`src/rtl/cpu_sequencer.sv`:
```
// cpu_sequencer: PC, fetch/execute sequencing, instruction and flag registers for the 4-bit lab CPU.
// Optional feature: define SINGLE_STEP_EN to add the step input and the STEP_WAIT state.
module cpu_sequencer #(
   parameter int PC_W = 12
) (
   input  logic            clk,
   input  logic            rst_n,
   input  logic            run,
`ifdef SINGLE_STEP_EN
   input  logic            step,
`endif
   output logic [PC_W-1:0] prog_addr,
   output logic            prog_req,
   input  logic            prog_ack,
   input  logic [7:0]      prog_data,
   output logic            rom_en,
   output logic [6:0]      rom_addr,
   input  logic [12:0]     ctrl,
   input  logic [PC_W-1:0] jump_addr,
   input  logic            alu_carry,
   input  logic            alu_zero,
   output logic [3:0]      operand,
   output logic            phase,
   output logic [1:0]      flags
);
`ifdef SINGLE_STEP_EN
   typedef enum logic [1:0] {IDLE, FETCH, EXEC, STEP_WAIT} state_t;
`else
   typedef enum logic [1:0] {IDLE, FETCH, EXEC} state_t;
`endif
   state_t state, state_n;
   logic [PC_W-1:0] pc, pc_n;
   logic [7:0] ir, ir_n;
   logic [1:0] flags_n;
   logic unused_ctrl;
   assign unused_ctrl = ^{ctrl[10], ctrl[8:0]};
   assign prog_addr = pc;
   assign operand = ir[3:0];
   // Next state plus the pc/instruction/flag values committed at the end of this cycle
   always_comb begin
      state_n = state;
      pc_n = pc;
      ir_n = ir;
      flags_n = flags;
      case (state)
         IDLE: state_n = run ? FETCH : IDLE;
         FETCH: if (prog_ack) begin
            state_n = EXEC;
            ir_n = prog_data;
            pc_n = ctrl[12] ? pc + PC_W'(1) : pc;
         end
         EXEC: begin
`ifdef SINGLE_STEP_EN
            state_n = STEP_WAIT;
`else
            state_n = run ? FETCH : IDLE;
`endif
            pc_n = ctrl[11] ? jump_addr : ctrl[12] ? pc + PC_W'(1) : pc;
            flags_n = ctrl[9] ? {alu_carry, alu_zero} : flags;
         end
`ifdef SINGLE_STEP_EN
         STEP_WAIT: state_n = (step && run) ? FETCH : STEP_WAIT;
`endif
         default: state_n = IDLE;
      endcase
   end
   // State, architectural registers and outputs decoded from the state being entered
   always_ff @(posedge clk or negedge rst_n) begin
      if (!rst_n) begin
         state <= IDLE;
         pc <= '0;
         ir <= '0;
         flags <= '0;
         prog_req <= 1'b0;
         rom_en <= 1'b0;
         phase <= 1'b0;
         rom_addr <= '0;
      end else begin
         state <= state_n;
         pc <= pc_n;
         ir <= ir_n;
         flags <= flags_n;
         prog_req <= state_n == FETCH;
         rom_en <= state_n == FETCH || state_n == EXEC;
         phase <= state_n == EXEC;
         rom_addr <= {ir_n[7:4], flags_n, state_n == EXEC};
      end
   end
endmodule

```
`config.mk`:
```
export PLATFORM = asap7
export DESIGN_NAME = cpu_sequencer
export DESIGN_NICKNAME = d
export VERILOG_FILES = /design/src/rtl/cpu_sequencer.sv
export SDC_FILE = /design/constraint.sdc
export NUM_CORES = 1
export LEC_CHECK = 0
export ABC_CLOCK_PERIOD_IN_PS = 490
export BUFFER_PORTS_ARGS = -buffer_cell BUFx4_ASAP7_75t_R
export CORE_MARGIN = 1.5
export CORE_UTILIZATION = 50
export CORNER = TC
export DETAILED_ROUTE_END_ITERATION = 12
export PLACE_DENSITY = 0.82
export SETUP_SLACK_MARGIN = 20.0
export SLEW_MARGIN = 10
export SYNTH_ARGS = -nofsm -noshare
export SYNTH_HDL_FRONTEND = slang
export SYNTH_SLANG_ARGS = --single-unit
```
`constraint.sdc`:
```
# times in ps, capacitances in fF
create_clock -name clk -period 490 [get_ports clk]
set_input_delay 0 -clock clk [delete_from_list [all_inputs] [get_ports clk]]
set_output_delay 0 -clock clk [all_outputs]
set_load 1 [all_outputs]
```
Word-level counts from Yosys, hierarchy flattened
Index checks and enable logic that the tools add are counted.
{"block": "totals", "regBits": 34, "input_bits": 39, "out_inout_bits": 28, "word_cells": 32}
{"block": "op_classes", "add_sub_neg": 1, "muxes": 11, "n_eq_ne": 5, "reduce_logical": 6}
{"op": "two-way mux 12 bit", "count": 3}
{"op": "one-hot mux 12 bit (2 select lines)", "count": 1}
{"op": "two-way mux 8 bit", "count": 2}
{"op": "adder 12 x 1 -> 12 bit (second input constant)", "count": 1}
{"op": "two-way mux 2 bit", "count": 3}
{"op": "equality test 2 x 1 -> 1 bit (second input constant)", "count": 2}
{"op": "equality test 2 bit (second input constant)", "count": 2}
{"op": "one-hot mux 2 bit (2 select lines)", "count": 1}
{"op": "AND reduction 2 bit", "count": 2}
{"op": "logical NOT 2 bit", "count": 1}
{"op": "inequality test 2 bit (second input constant)", "count": 1}
{"op": "nonzero test 2 bit", "count": 1}
{"op": "OR reduction 2 bit", "count": 1}
{"op": "logical OR 1 bit", "count": 1}
{"op": "two-way mux 1 bit", "count": 1}

Longest topological paths before layout
Gate-level depths: netlist (run 1).
{"block": "depth", "ltp_word": 5, "mapped_depth": 7}

Worst setup path after synthesis (run 1)
No wires, ideal clock.
{"block": "synth_timing", "path_kind": "register -> register", "start": "reg pc[0] (netlist: prog_addr[0])", "end": "reg pc[10] (netlist: prog_addr[10])", "t_arrival_ps": 247.8, "slack_ps": 233.7, "n_path_buf": 0, "path_stages_with_launch": 5, "synth_period_minus_slack_ps": 256.3, "setup_time_ps": 8.5, "path_cell_list": "DFFASRHQNx1 > OR5x1 > OR3x2 > OR4x1 > OA211x2"}
{"block": "synth_via", "elab_chain_len": 4, "word_cells_on_any_way": 5, "cone_classes": "1 x add/sub; 4 x mux"}
{"item": "from (decl)", "line_no": "32", "source": "logic [PC_W-1:0] pc, pc_n;"}
{"item": "from (signal assigned)", "line_no": "80", "source": "pc <= pc_n;"}
{"item": "adder 12 x 1 -> 12 bit *", "line_no": "50, 58"}
{"item": "two-way mux 12 bit *", "line_no": "50, 58"}
{"item": "two-way mux 12 bit (on tied branches)", "line_no": "58, 47"}
{"item": "one-hot mux 12 bit (2 select lines) *", "line_no": "45", "source": "case (state)"}
Mark *: on every way between the ends. The rest lies on a longest branch, timed or not. The select of a mux whose other input is x is not followed.
A chain may end at the register's enable or synchronous reset.

==> impl_metrics.csv, run 1 <==
group,metric,value,unit
placed_design,globalplace.congestion,0.5290,
cts,clock-sinks,25,
route,drt-m2-wl,162,um
worst_hold_path,hold_path_depth,4,
synthesis,post_synth_inst_count,152,
critical_path,setup.worst_path.end_class,"flip-flop",
synthesis,syn_area,20.59,um^2
power_and_ir_drop,comb_power_share,0.502,
route,drt_first_pass_iters,3,
run_status,run_status,"complete, no violations",
die,initial_utilization,0.5203,
route,drt_wl_total,487,um
job,cap_viol_max_count,0,
power_and_ir_drop,internal_power,0.0001902,W
critical_path,critPathMaxStageDelay,93,ps
worst_hold_path,min_path_type,"input port to flip-flop",
synthesis,synth_top_area_cell,"DFFASRHQNx1_ASAP7_75t_R",
layout,layout.cells.most_common,"BUFx4_ASAP7_75t_R",
route,route.detailed.vias_per_inst,5.630,
layout,nNetsFinal,305,
timing,timing_hold_violations_final,0,
route,post_drt_wl_per_cell,1.566,um
critical_path,cp.required,537,ps
cts,cts_max_level,1,
layout,final_core_util,0.7848,
synthesis,synthDominantCellAreaShare,0.4603,
die,ios,67,
power_and_ir_drop,total_leakage_power,23.32,nW
die,fp.coreArea,39.57,um^2
layout,drive_gt1_frac,0.5170,
timing,finish_stage_setup_viols,0,
synthesis,synth_compound_area_frac,0.2118,
grt,gr-usage-all-layers,0.06876,
critical_path,worstSetupStartpointType,"flip-flop",
critical_path,reg2regPathDepth,4,
route,wl_m3,249,um
die,die_height,9.416,um
synthesis,synth.lib_cells_used.distinct,30,
placed_design,port_buffer_count,56,
timing,slew_violations,0,
cts,cts_buffers,3,
route,route.vias.total,1751,
grt,grt_first_pass_wirelength,793,um
synthesis,yosys.area_share.xor_xnor,0.03895,
critical_path,timing.critical_path.cells,"OR3x1 > AND2x2 > AO21x1 > AO222x2",
power_and_ir_drop,total_switching_power,0.00009281,W
critical_path,worst-endpoint-arrival,360,ps
grt,global_route.overflow_total,0,
die,die_extent_in_x,9.416,um
synthesis,avgSynthCellArea,0.1354,um^2
timing,final_critical_path_required_period,312.4,ps
cts,cts-root-to-sink-buffers,2,
synthesis,yosys-top-cells-area,"DFFASRHQNx1_ASAP7_75t_R 46%, AO21x1_ASAP7_75t_R 7.2%, AND2x2_ASAP7_75t_R 5.9%",
timing,worst-slew-pin-transition,133.3,ps
placed_design,dp.final_hpwl,359.4,um
route,final_ant_viol_nets,0,
die,rows,23,
critical_path,regToRegSetupSlack,178,ps
timing,fin_worst_skew,4.213,ps
cts,post_cts_setup_buffers,0,
synthesis,synth-seq-cells,25,
timing,min_period_over_period,0.6375,
critical_path,timing_worst_setup_path_type,"flip-flop to flip-flop",
synthesis,synth_simple_gate_area_frac,0.1856,
synthesis,ys.warnings.count,1,
synthesis,ys_dominant_reg_cell,"DFFASRHQNx1_ASAP7_75t_R",
cts,root_buffer,"BUFx2_ASAP7_75t_R",
route,detail_route.iter0.violations,21,
synthesis,largest_family_of_logic_cells_by_synthesized_area,"compound AO/OA/AOI/OAI gates",
timing,rsz0062_at_grt,"false",
route,detail_route.drc_violations,0,
critical_path,worst-path-max-fanout,16,
cts,cts_tree,"done",
cts,clk-insertion-delay-late,49,ps
power_and_ir_drop,ir_drop_worst_vdd,3294,uV
layout,synthToLayoutAreaGrowth,50.85,%
synthesis,yosys.area_share.adder,0,
timing,fin_tns_setup,0,ps
route,m4_wirelength,48,um
synthesis,ys_async_sr_fraction,1.000,
grt,first_global_vias,1757,
layout,antenna_cells_inserted,0,
layout,most-common-layout-cells,"56 x BUFx4_ASAP7_75t_R, 42 x BUFx2_ASAP7_75t_R, 26 x INVx1_ASAP7_75t_R, 25 x DFFASRHQNx1_ASAP7_75t_R, 25 x TIEHIx1_ASAP7_75t_R",
layout,fill_cells,192,
critical_path,cp_max_delay_cell,"DFFASRHQNx1_ASAP7_75t_R",
power_and_ir_drop,p_clk_frac,0.092,
power_and_ir_drop,switching_share,0.3279,
power_and_ir_drop,pwr-share-seq,0.406,
power_and_ir_drop,power.density,9115,nW/um^2
timing,maxSlewHeadroom,0.5835,
synthesis,seq_area_frac_synth,0.4603,
cts,clk_pin_slew_worst_paths,41,ps
die,die-area,88.66,um^2
grt,grt_max_degree,26,
timing,clock.fmax,3201,MHz
[sequential cells by signal, indices dropped and copies added (netlist names)]
| register | count |
|---|---|
| rom_en | 1 |
| prog_req | 1 |
| state | 1 |
| flags | 1 |
| ir | 5 |
| rom_addr | 4 |
| prog_addr | 12 |
[cell usage after synthesis (all sizes together) (3+ instances only)]
cell type  count
INV           30
DFFASRHQN     25
AO21          18
AND2          14
BUF            9
OA21           6
NAND2          5
NOR2           5
OR4            5
XNOR2          5
OR2            4
OR3            4
AND3           3
OA211          3
[stage by stage]
| stage | area (um^2) | std cells | hold slack (ps) | power (W) | worst slack (ps) |
|---|---|---|---|---|---|
| after CTS | 31.06 | 311 | 3.657 | 0.0002840 | 176.6 |
| after global placement | 27.99 | 269 | 13.25 | 0.0002500 | 186.5 |
| after detailed placement | 27.99 | 269 | 13.02 | 0.0002523 | 183.6 |
| after global routing | 31.06 | 311 | 1.257 | 0.0002942 | 166.8 |
| after floorplan | 21.64 | 176 | -21.16 | 0.0001926 | 233.7 |
| final | 31.06 | 311 | 3.294 | 0.0002831 | 177.6 |
[what timing repair did]
item / CTS / global route
hold buffers: 38 / 0
endpoints found under the hold margin: 49 / 0
gates resized for setup: 0 / 0
[cells by family after synthesis]
family	Yosys count
compound gates	40
xor+xnor	5
buf+inv	39
flops	25
other cells	1
simple gates	42
[final timing paths]
check,startpoint,to
hold reg to reg,prog_addr[11]$_DFFE_PN0P_,prog_addr[11]$_DFFE_PN0P_
min in group asynchronous,rst_n,flags[0]$_DFFE_PN0P_
max in group asynchronous,rst_n,prog_addr[0]$_DFFE_PN0P_
setup reg to reg,prog_req$_DFF_PN0_,prog_addr[8]$_DFFE_PN0P_
hold / removal,jump_addr[6],prog_addr[6]$_DFFE_PN0P_
setup / recovery,prog_req$_DFF_PN0_,prog_addr[8]$_DFFE_PN0P_
[power groups by stage]
stage / combinational (W) / sequential [W] / clock (W)
2_1_floorplan: 0.0000797 / 0.000113 / 0
6_report: 0.000142 / 0.000115 / 0.0000259
3_3_place_gp: 0.000133 / 0.000116 / 0
4_1_cts: 0.000143 / 0.000115 / 0.0000256
3_5_place_dp: 0.000135 / 0.000117 / 0
5_1_grt: 0.000149 / 0.000117 / 0.0000277
[worst max-delay path, delay by kind of cell (launching register included)]
| family | cells | cell delay (ps) |
|---|---|---|
| AO/OA/AOI/OAI | 2 | 74 |
| flip-flops | 1 | 93 |
| AND/OR/NAND/NOR | 2 | 140 |
[metal layers]
layer | vias to the layer above | share of wire | GRT usage
M7 | - | 0 | 0
M6 | 0 | 0 | 0
M5 | 0 | 0.057 | 0.02446
M4 | 34 | 0.099 | 0.02775
M3 | 125 | 0.51 | 0.1492
M2 | 897 | 0.33 | 0.1312
M1 | 695 | - | -
[area by class of cell]
cell class,instances,area [um^2],area share
sequential,25,9.477,0.3052
multi-input combinational,87,8.981,0.2892
timing repair buffer,94,8.486,0.2732
inverter,30,1.385,0.04460
tap,46,1.341,0.04319
tie,25,1.094,0.03521
clock buffer,4,0.2916,0.009390
(Power assumes the default switching activity.)
==> run 2, diff against run 1 <==
Settings changed: ABC_AREA set to 1, ABC_CLOCK_PERIOD_IN_PS 490 to 310, PLACE_DENSITY 0.82 to 0.8.
Clock period 490 ps to 310 ps, I/O delays scaled along.
==> run 2 against run 1 <==
Effect of this change:
- sequential share of layout area decreased by 3.7 points
- clock power is 67% higher
- via count is 15% higher
- fmax increased by 11%
- total power rose by 71%
- register-to-register slack got worse by 150 ps
- die area up 11%
- non-clock buffer count is 17 higher
- largest cell class is now multi-input gates
- combinational power rose by 89%
- first-iteration DRC count is 38% lower
==> impl_metrics.csv, run 2 <==
group,metric,value,unit
run_status,run_status,"complete, no violations",
critical_path,cp.required,347,ps
power_and_ir_drop,power.density,13730,nW/um^2
placed_design,port_buffer_count,56,
die,die-area,98.35,um^2
timing,clock.fmax,3558,MHz
power_and_ir_drop,total_leakage_power,26.85,nW
power_and_ir_drop,ir_drop_worst_vdd,3478,uV
synthesis,yosys-top-cells-count,"25 x DFFASRHQNx1_ASAP7_75t_R, 25 x NOR2x1_ASAP7_75t_R, 23 x INVx1_ASAP7_75t_R, 16 x AO21x1_ASAP7_75t_R, 12 x OAI21x1_ASAP7_75t_R",
die,fp.coreArea,46.29,um^2
critical_path,setup.worst_path.end_class,"flip-flop",
worst_hold_path,hold_path.startpoint,"prog_data[6]",
route,post_drt_wl_per_cell,1.497,um
timing,worst-slew-pin-transition,115.8,ps
timing,slew_violations,0,
layout,multiInputGateArea,11.82,um^2
route,drt_wl_total,533,um
critical_path,regToRegSetupSlack,29,ps
cts,cts_max_level,1,
die,rows,25,
timing,maxSlewHeadroom,0.6382,
layout,synthToLayoutAreaGrowth,47.47,%
worst_hold_path,holdPathEnd,"rom_addr[5]$_DFFE_PN0P_",
synthesis,synth-seq-cells,25,
synthesis,yosys.area_share.adder,0,
synthesis,yosys.area_share.xor_xnor,0,
die,die_extent_in_x,9.917,um
layout,most-common-layout-cells,"59 x BUFx2_ASAP7_75t_R, 56 x BUFx4_ASAP7_75t_R, 25 x NOR2x1_ASAP7_75t_R, 25 x DFFASRHQNx1_ASAP7_75t_R, 25 x TIEHIx1_ASAP7_75t_R",
worst_hold_path,hold_path_depth,4,
placed_design,globalplace.congestion,0.5232,
synthesis,synth_compound_area_frac,0.2188,
critical_path,worst-path-max-fanout,18,
cts,clk-insertion-delay-late,51,ps
die,ios,67,
timing,finish_stage_setup_viols,0,
critical_path,reg2regPathDepth,6,
layout,largest_register_ff_count,12,
synthesis,avgSynthCellArea,0.1367,um^2
critical_path,timing.rr.end,"prog_addr[1]$_DFFE_PN0P_",
timing,fin_tns_setup,0,ps
layout,antenna_cells_inserted,0,
grt,global_route.overflow_total,0,
route,wl_m3,256,um
grt,grt_max_degree,26,
cts,cts_tree,"done",
synthesis,largest_family_of_logic_cells_by_synthesized_area,"simple AND/OR/NAND/NOR gates",
synthesis,ys_dominant_reg_cell,"DFFASRHQNx1_ASAP7_75t_R",
synthesis,synth.lib_cells_used.distinct,28,
synthesis,synthDominantCellAreaShare,0.3961,
die,initial_utilization,0.5169,
cts,cts-root-to-sink-buffers,2,
synthesis,yosys-top-cells-area,"DFFASRHQNx1_ASAP7_75t_R 40%, NOR2x1_ASAP7_75t_R 9.1%, AO21x1_ASAP7_75t_R 5.9%",
synthesis,seq_area_frac_synth,0.3961,
route,drt-m2-wl,204,um
worst_hold_path,min_path_type,"input port to flip-flop",
synthesis,post_synth_inst_count,175,
critical_path,worstReg2RegStart,"prog_req$_DFF_PN0_",
grt,first_global_vias,1884,
timing,rsz0062_at_grt,"false",
route,route.detailed.vias_per_inst,5.663,
cts,root_buffer,"BUFx2_ASAP7_75t_R",
grt,gr-usage-all-layers,0.06614,
cts,clock-sinks,25,
timing,fin_worst_skew,4.239,ps
grt,grt_first_pass_wirelength,857,um
layout,fill_cells,241,
route,route.vias.total,2016,
timing,min_period_over_period,0.9067,
power_and_ir_drop,p_total,0.0004844,W
cts,clk_pin_slew_worst_paths,45,ps
layout,layout.cells.most_common,"BUFx2_ASAP7_75t_R",
route,drt_first_pass_iters,2,
route,detail_route.drc_violations,0,
synthesis,ys.warnings.count,1,
critical_path,worst-endpoint-arrival,318,ps
job,cap_viol_max_count,0,
synthesis,synth_simple_gate_area_frac,0.2748,
critical_path,timing_worst_setup_path_type,"flip-flop to flip-flop",
route,m4_wirelength,48,um
layout,final-seq-area,9.477,um^2
timing,final_critical_path_required_period,281.1,ps
placed_design,dp.final_hpwl,371.2,um
synthesis,synth_top_area_cell,"DFFASRHQNx1_ASAP7_75t_R",
cts,cts_buffers,3,
layout,drive_gt1_frac,0.4837,
timing,timing_hold_violations_final,0,
synthesis,ys_async_sr_fraction,1.000,
die,die_height,9.917,um
layout,nNetsFinal,346,
route,detail_route.iter0.violations,13,
critical_path,worstSetupStartpointType,"flip-flop",
synthesis,syn_area,23.93,um^2
route,final_ant_viol_nets,0,
run 2: cell count changes after synthesis, sizes merged, moves of 4 or more:
cell,delta
AND3,+6
XNOR2,-5
NAND2,+9
AOI21,+5
AND2,-11
OAI21,+10
OR4,-4
NOR2,+27
OR3,-4
run 2: per-layer routing:
metal / up-vias / global-route usage / part of all wire
M1: 790 / - / -
M2: 1097 / 0.1426 / 0.38
M3: 99 / 0.1286 / 0.48
M4: 30 / 0.02958 / 0.090
M5: 0 / 0.02255 / 0.043
M6: 0 / 0 / 0
M7: - / 0 / 0
run 2: cell families after synthesis:
logic type,count (synthesis)
other,1
flip-flops,25
AND/OR/NAND/NOR,63
AO/OA/AOI/OAI,49
buffers and inverters,37
run 2: stage by stage:
stage / std cells / hold slack (ps) / setup slack, ps / util / instance area (um^2)
2_1_floorplan: 199 / -21.16 / 71.51 / - / 24.98
3_3_place_gp: 297 / 13.81 / 41.22 / 0.6690 / 30.97
3_5_place_dp: 297 / 13.84 / 39.30 / 0.6690 / 30.97
4_1_cts: 351 / 0.08379 / 25.64 / 0.7540 / 34.90
5_1_grt: 356 / -0.01012 / 23.21 / 0.7622 / 35.28
6_report: 356 / 1.822 / 28.92 / 0.7622 / 35.28
run 2: repair_timing:
item | CTS | global route
hold buffers | 50 | 5
resized for setup | 0 | 1
endpoints found under the hold margin | 50 | 5
setup endpoints to repair | 0 | 1
setup buffers | 0 | 0
run 2: critical path, stage by stage, from the launching register on:
cell	delay, ps
DFFASRHQNx1_ASAP7_75t_R	90
INVx5_ASAP7_75t_R	19
AND3x4_ASAP7_75t_R	46
NOR2x2_ASAP7_75t_R	39
OA21x2_ASAP7_75t_R	34
AOI22x1_ASAP7_75t_R	14
BUFx2_ASAP7_75t_R	21
run 2: final cells by class:
cell class | instances | share of cell area
multi-input combinational | 112 | 0.3351
timing repair buffer | 111 | 0.2756
sequential | 25 | 0.2686
tap | 50 | 0.04132
inverter | 29 | 0.04008
tie | 25 | 0.03099
clock buffer | 4 | 0.008264
run 2: worst max-delay path by stage:
stage	endpoint	from	slack, ps
2_1_floorplan	prog_addr[1]$_DFFE_PN0P_	prog_req$_DFF_PN0_	72
3_3_place_gp	prog_addr[8]$_DFFE_PN0P_	prog_req$_DFF_PN0_	41
3_5_place_dp	prog_addr[8]$_DFFE_PN0P_	prog_req$_DFF_PN0_	39
4_1_cts	prog_addr[1]$_DFFE_PN0P_	state[1]$_DFF_PN0_	26
5_1_grt	prog_addr[1]$_DFFE_PN0P_	prog_req$_DFF_PN0_	23
6_report	prog_addr[1]$_DFFE_PN0P_	prog_req$_DFF_PN0_	29
run 2: power breakdown:
group          switching, W  internal (W)
registers         0.0000349      0.000139
clock network     0.0000300     0.0000132
logic              0.000125      0.000143
total              0.000190      0.000295
==> run 3, diff against run 2 <==
Settings changed: ABC_CLOCK_PERIOD_IN_PS 310 to 250, CORE_MARGIN 1.5 to unset, CORE_UTILIZATION 50 to 46, PLACE_DENSITY 0.8 to 0.78.
Clock period 310 ps to 250 ps, I/O delays scaled along.
==> run 3 against run 2 <==
Effect of this change:
- the flow now finishes with violations (negative hold slack)
- fmax up 16%
- sequential power up 22%
- sequential share of layout area fell by 2.4 points
- first-iteration DRC count grew 92%
- clock skew rose by 0.76 ps
- largest power group unchanged
==> impl_metrics.csv, run 3 (synthesized netlist as in run 2, its figures left out) <==
group,metric,value,unit
die,initial_utilization,0.4746,
route,m4_wirelength,48,um
route,post_drt_wl_per_cell,1.356,um
die,die_height,9.211,um
route,detail_route.drc_violations,0,
timing,fin_worst_skew,5.004,ps
placed_design,dp.final_hpwl,370,um
cts,cts_max_level,1,
critical_path,timing.rr.end,"prog_addr[3]$_DFFE_PN0P_",
critical_path,reg2regPathDepth,6,
power_and_ir_drop,ir_drop_worst_vdd,3552,uV
layout,synthToLayoutAreaGrowth,62.22,%
power_and_ir_drop,pwr-share-seq,0.329,
worst_hold_path,hold_path.startpoint,"run",
route,route.vias.total,2114,
timing,fin_tns_setup,0,ps
layout,antenna_cells_inserted,0,
timing,timing_hold_violations_final,1,
power_and_ir_drop,p_clk_frac,0.085,
power_and_ir_drop,power.density,16600,nW/um^2
critical_path,cp_max_delay_cell,"DFFASRHQNx1_ASAP7_75t_R",
grt,first_global_vias,2050,
cts,clk_pin_slew_worst_paths,47,ps
die,ios,67,
layout,nNetsFinal,378,
layout,most-common-layout-cells,"63 x BUFx2_ASAP7_75t_R, 56 x BUFx4_ASAP7_75t_R, 25 x DFFASRHQNx1_ASAP7_75t_R, 25 x TIEHIx1_ASAP7_75t_R, 24 x NOR2x1_ASAP7_75t_R",
layout,largest_register_ff_count,12,
cts,cts-root-to-sink-buffers,2,
layout,layout.cells.most_common,"BUFx2_ASAP7_75t_R",
critical_path,worst-endpoint-arrival,281,ps
critical_path,worstSetupStartpointType,"flip-flop",
power_and_ir_drop,comb_power_share,0.587,
power_and_ir_drop,internal_power,0.0003964,W
timing,min_period_over_period,0.9673,
die,fp.coreArea,50.42,um^2
cts,root_buffer,"BUFx2_ASAP7_75t_R",
die,die_extent_in_x,9.211,um
grt,grt_max_degree,26,
placed_design,globalplace.congestion,0.5256,
critical_path,timing.critical_path.cells,"INVx5 > NOR2x2 > AO21x2 > BUFx6f > OAI21x1 > OA21x2",
placed_design,pre_cts_slack,3.860,ps
critical_path,cp.required,289,ps
route,top_signal_layer_used,"M5",
worst_hold_path,holdPathEnd,"rom_en$_DFF_PN0_",
critical_path,setup.worst_path.end_class,"flip-flop",
layout,drive_gt1_frac,0.5385,
route,drt_wl_total,529,um
critical_path,critPathMaxStageDelay,90,ps
power_and_ir_drop,total_leakage_power,32.72,nW
timing,rsz0062_at_grt,"true",
die,rows,26,
die,die-area,84.84,um^2
timing,layout_setup_ws,8.172,ps
job,cap_viol_max_count,0,
grt,gr-usage-all-layers,0.07876,
cts,clock-sinks,25,
timing,finish_stage_setup_viols,0,
timing,slew_violations,0,
timing,maxSlewHeadroom,0.6486,
route,detail_route.iter0.violations,25,
grt,global_route.overflow_total,0,
route,wl_m3,258,um
placed_design,port_buffer_count,56,
timing,clock.fmax,4135,MHz
timing,final_critical_path_required_period,241.8,ps
cts,cts_tree,"done",
power_and_ir_drop,switching_share,0.3846,
worst_hold_path,hold_path_depth,4,
timing,fin_hold_ws,-0.09044,ps
worst_hold_path,min_path_type,"input port to flip-flop",
route,route.detailed.vias_per_inst,5.421,
grt,grt_first_pass_wirelength,893,um
cts,cts_buffers,3,
run_status,failing_checks,"negative hold slack",
critical_path,timing_worst_setup_path_type,"flip-flop to flip-flop",
route,final_ant_viol_nets,0,
timing,worst-slew-pin-transition,112.5,ps
cts,clk-insertion-delay-late,53,ps
run_status,run_status,"complete, but fails checks",
route,drt_first_pass_iters,3,
critical_path,worst-path-max-fanout,8,
critical_path,worstReg2RegStart,"prog_req$_DFF_PN0_",
power_and_ir_drop,total_switching_power,0.0002478,W
route,drt-m2-wl,197,um
critical_path,regToRegSetupSlack,8,ps
## run 3: cell types whose count changed in the layout (fill, tap and decap cells not counted)
cell and delta:
BUFx4f_ASAP7_75t_R +1, NOR2x1_ASAP7_75t_R -1, BUFx2_ASAP7_75t_R +4, BUFx3_ASAP7_75t_R +18
BUFx6f_ASAP7_75t_R +7, INVx4_ASAP7_75t_R +1, NAND2x1_ASAP7_75t_R -1, BUFx12f_ASAP7_75t_R +1
NOR2x2_ASAP7_75t_R +1, NAND2x2_ASAP7_75t_R +1
## run 3: per-stage QoR
step                cells  total power [W]  cell area (um^2)    util
finish                390        0.0006442             38.81  0.7698
global route          390        0.0006665             38.81  0.7698
CTS                   384        0.0006308             37.94  0.7525
detailed placement    311        0.0005413             32.19  0.6385
global placement      311        0.0005388             32.19  0.6385
floorplan             199        0.0004218             24.98       -
## run 3: layout make-up
class	instances	area, um^2
clock buffers	3	0.2187
clock inverters	1	0.08748
fillers	226	11.61
inverters	29	1.414
multi-input cells	112	11.94
flip-flops and latches	25	9.477
well taps	52	1.516
tie cells	25	1.094
repair buffers	143	13.06
## run 3: critical path: cells and delay by family (launching register included)
kind / cells / cell delay [ps]
flip-flops: 1 / 90
AO/OA/AOI/OAI: 3 / 75
buffers and inverters: 2 / 44
AND/OR/NAND/NOR: 1 / 16
## run 3: worst max-delay path by stage
stage | to | slack [ps] | from
final | prog_addr[3]$_DFFE_PN0P_ | 8 | prog_req$_DFF_PN0_
after global routing | prog_addr[3]$_DFFE_PN0P_ | 4 | prog_req$_DFF_PN0_
after CTS | prog_addr[3]$_DFFE_PN0P_ | 11 | prog_req$_DFF_PN0_
after detailed placement | prog_addr[1]$_DFFE_PN0P_ | 4 | state[1]$_DFF_PN0_
after global placement | prog_addr[1]$_DFFE_PN0P_ | 8 | state[1]$_DFF_PN0_
after floorplan | prog_addr[9]$_DFFE_PN0P_ | 12 | prog_req$_DFF_PN0_
## run 3: what timing repair did
item,in CTS,in global routing
pin swaps,6,9
endpoints found under the hold margin,49,0
setup buffers,9,6
hold buffers,60,0
resized for setup,7,5
gates cloned,0,0
setup endpoints to repair,20,20
## run 3: power groups by stage
stage,logic [W],clock network (W),registers [W]
5_1_grt,0.000394,0.0000574,0.000215
4_1_cts,0.000365,0.0000551,0.000211
2_1_floorplan,0.000208,0,0.000214
6_report,0.000378,0.0000545,0.000212
3_3_place_gp,0.000320,0,0.000219
3_5_place_dp,0.000322,0,0.000219
## run 3: per-layer routing
metal  global-route usage  up-vias
M7                      0        -
M6                      0        0
M5                0.02832        0
M4                0.03091       30
M3                 0.1559      113
M2                 0.1691     1117
M1                      -      854
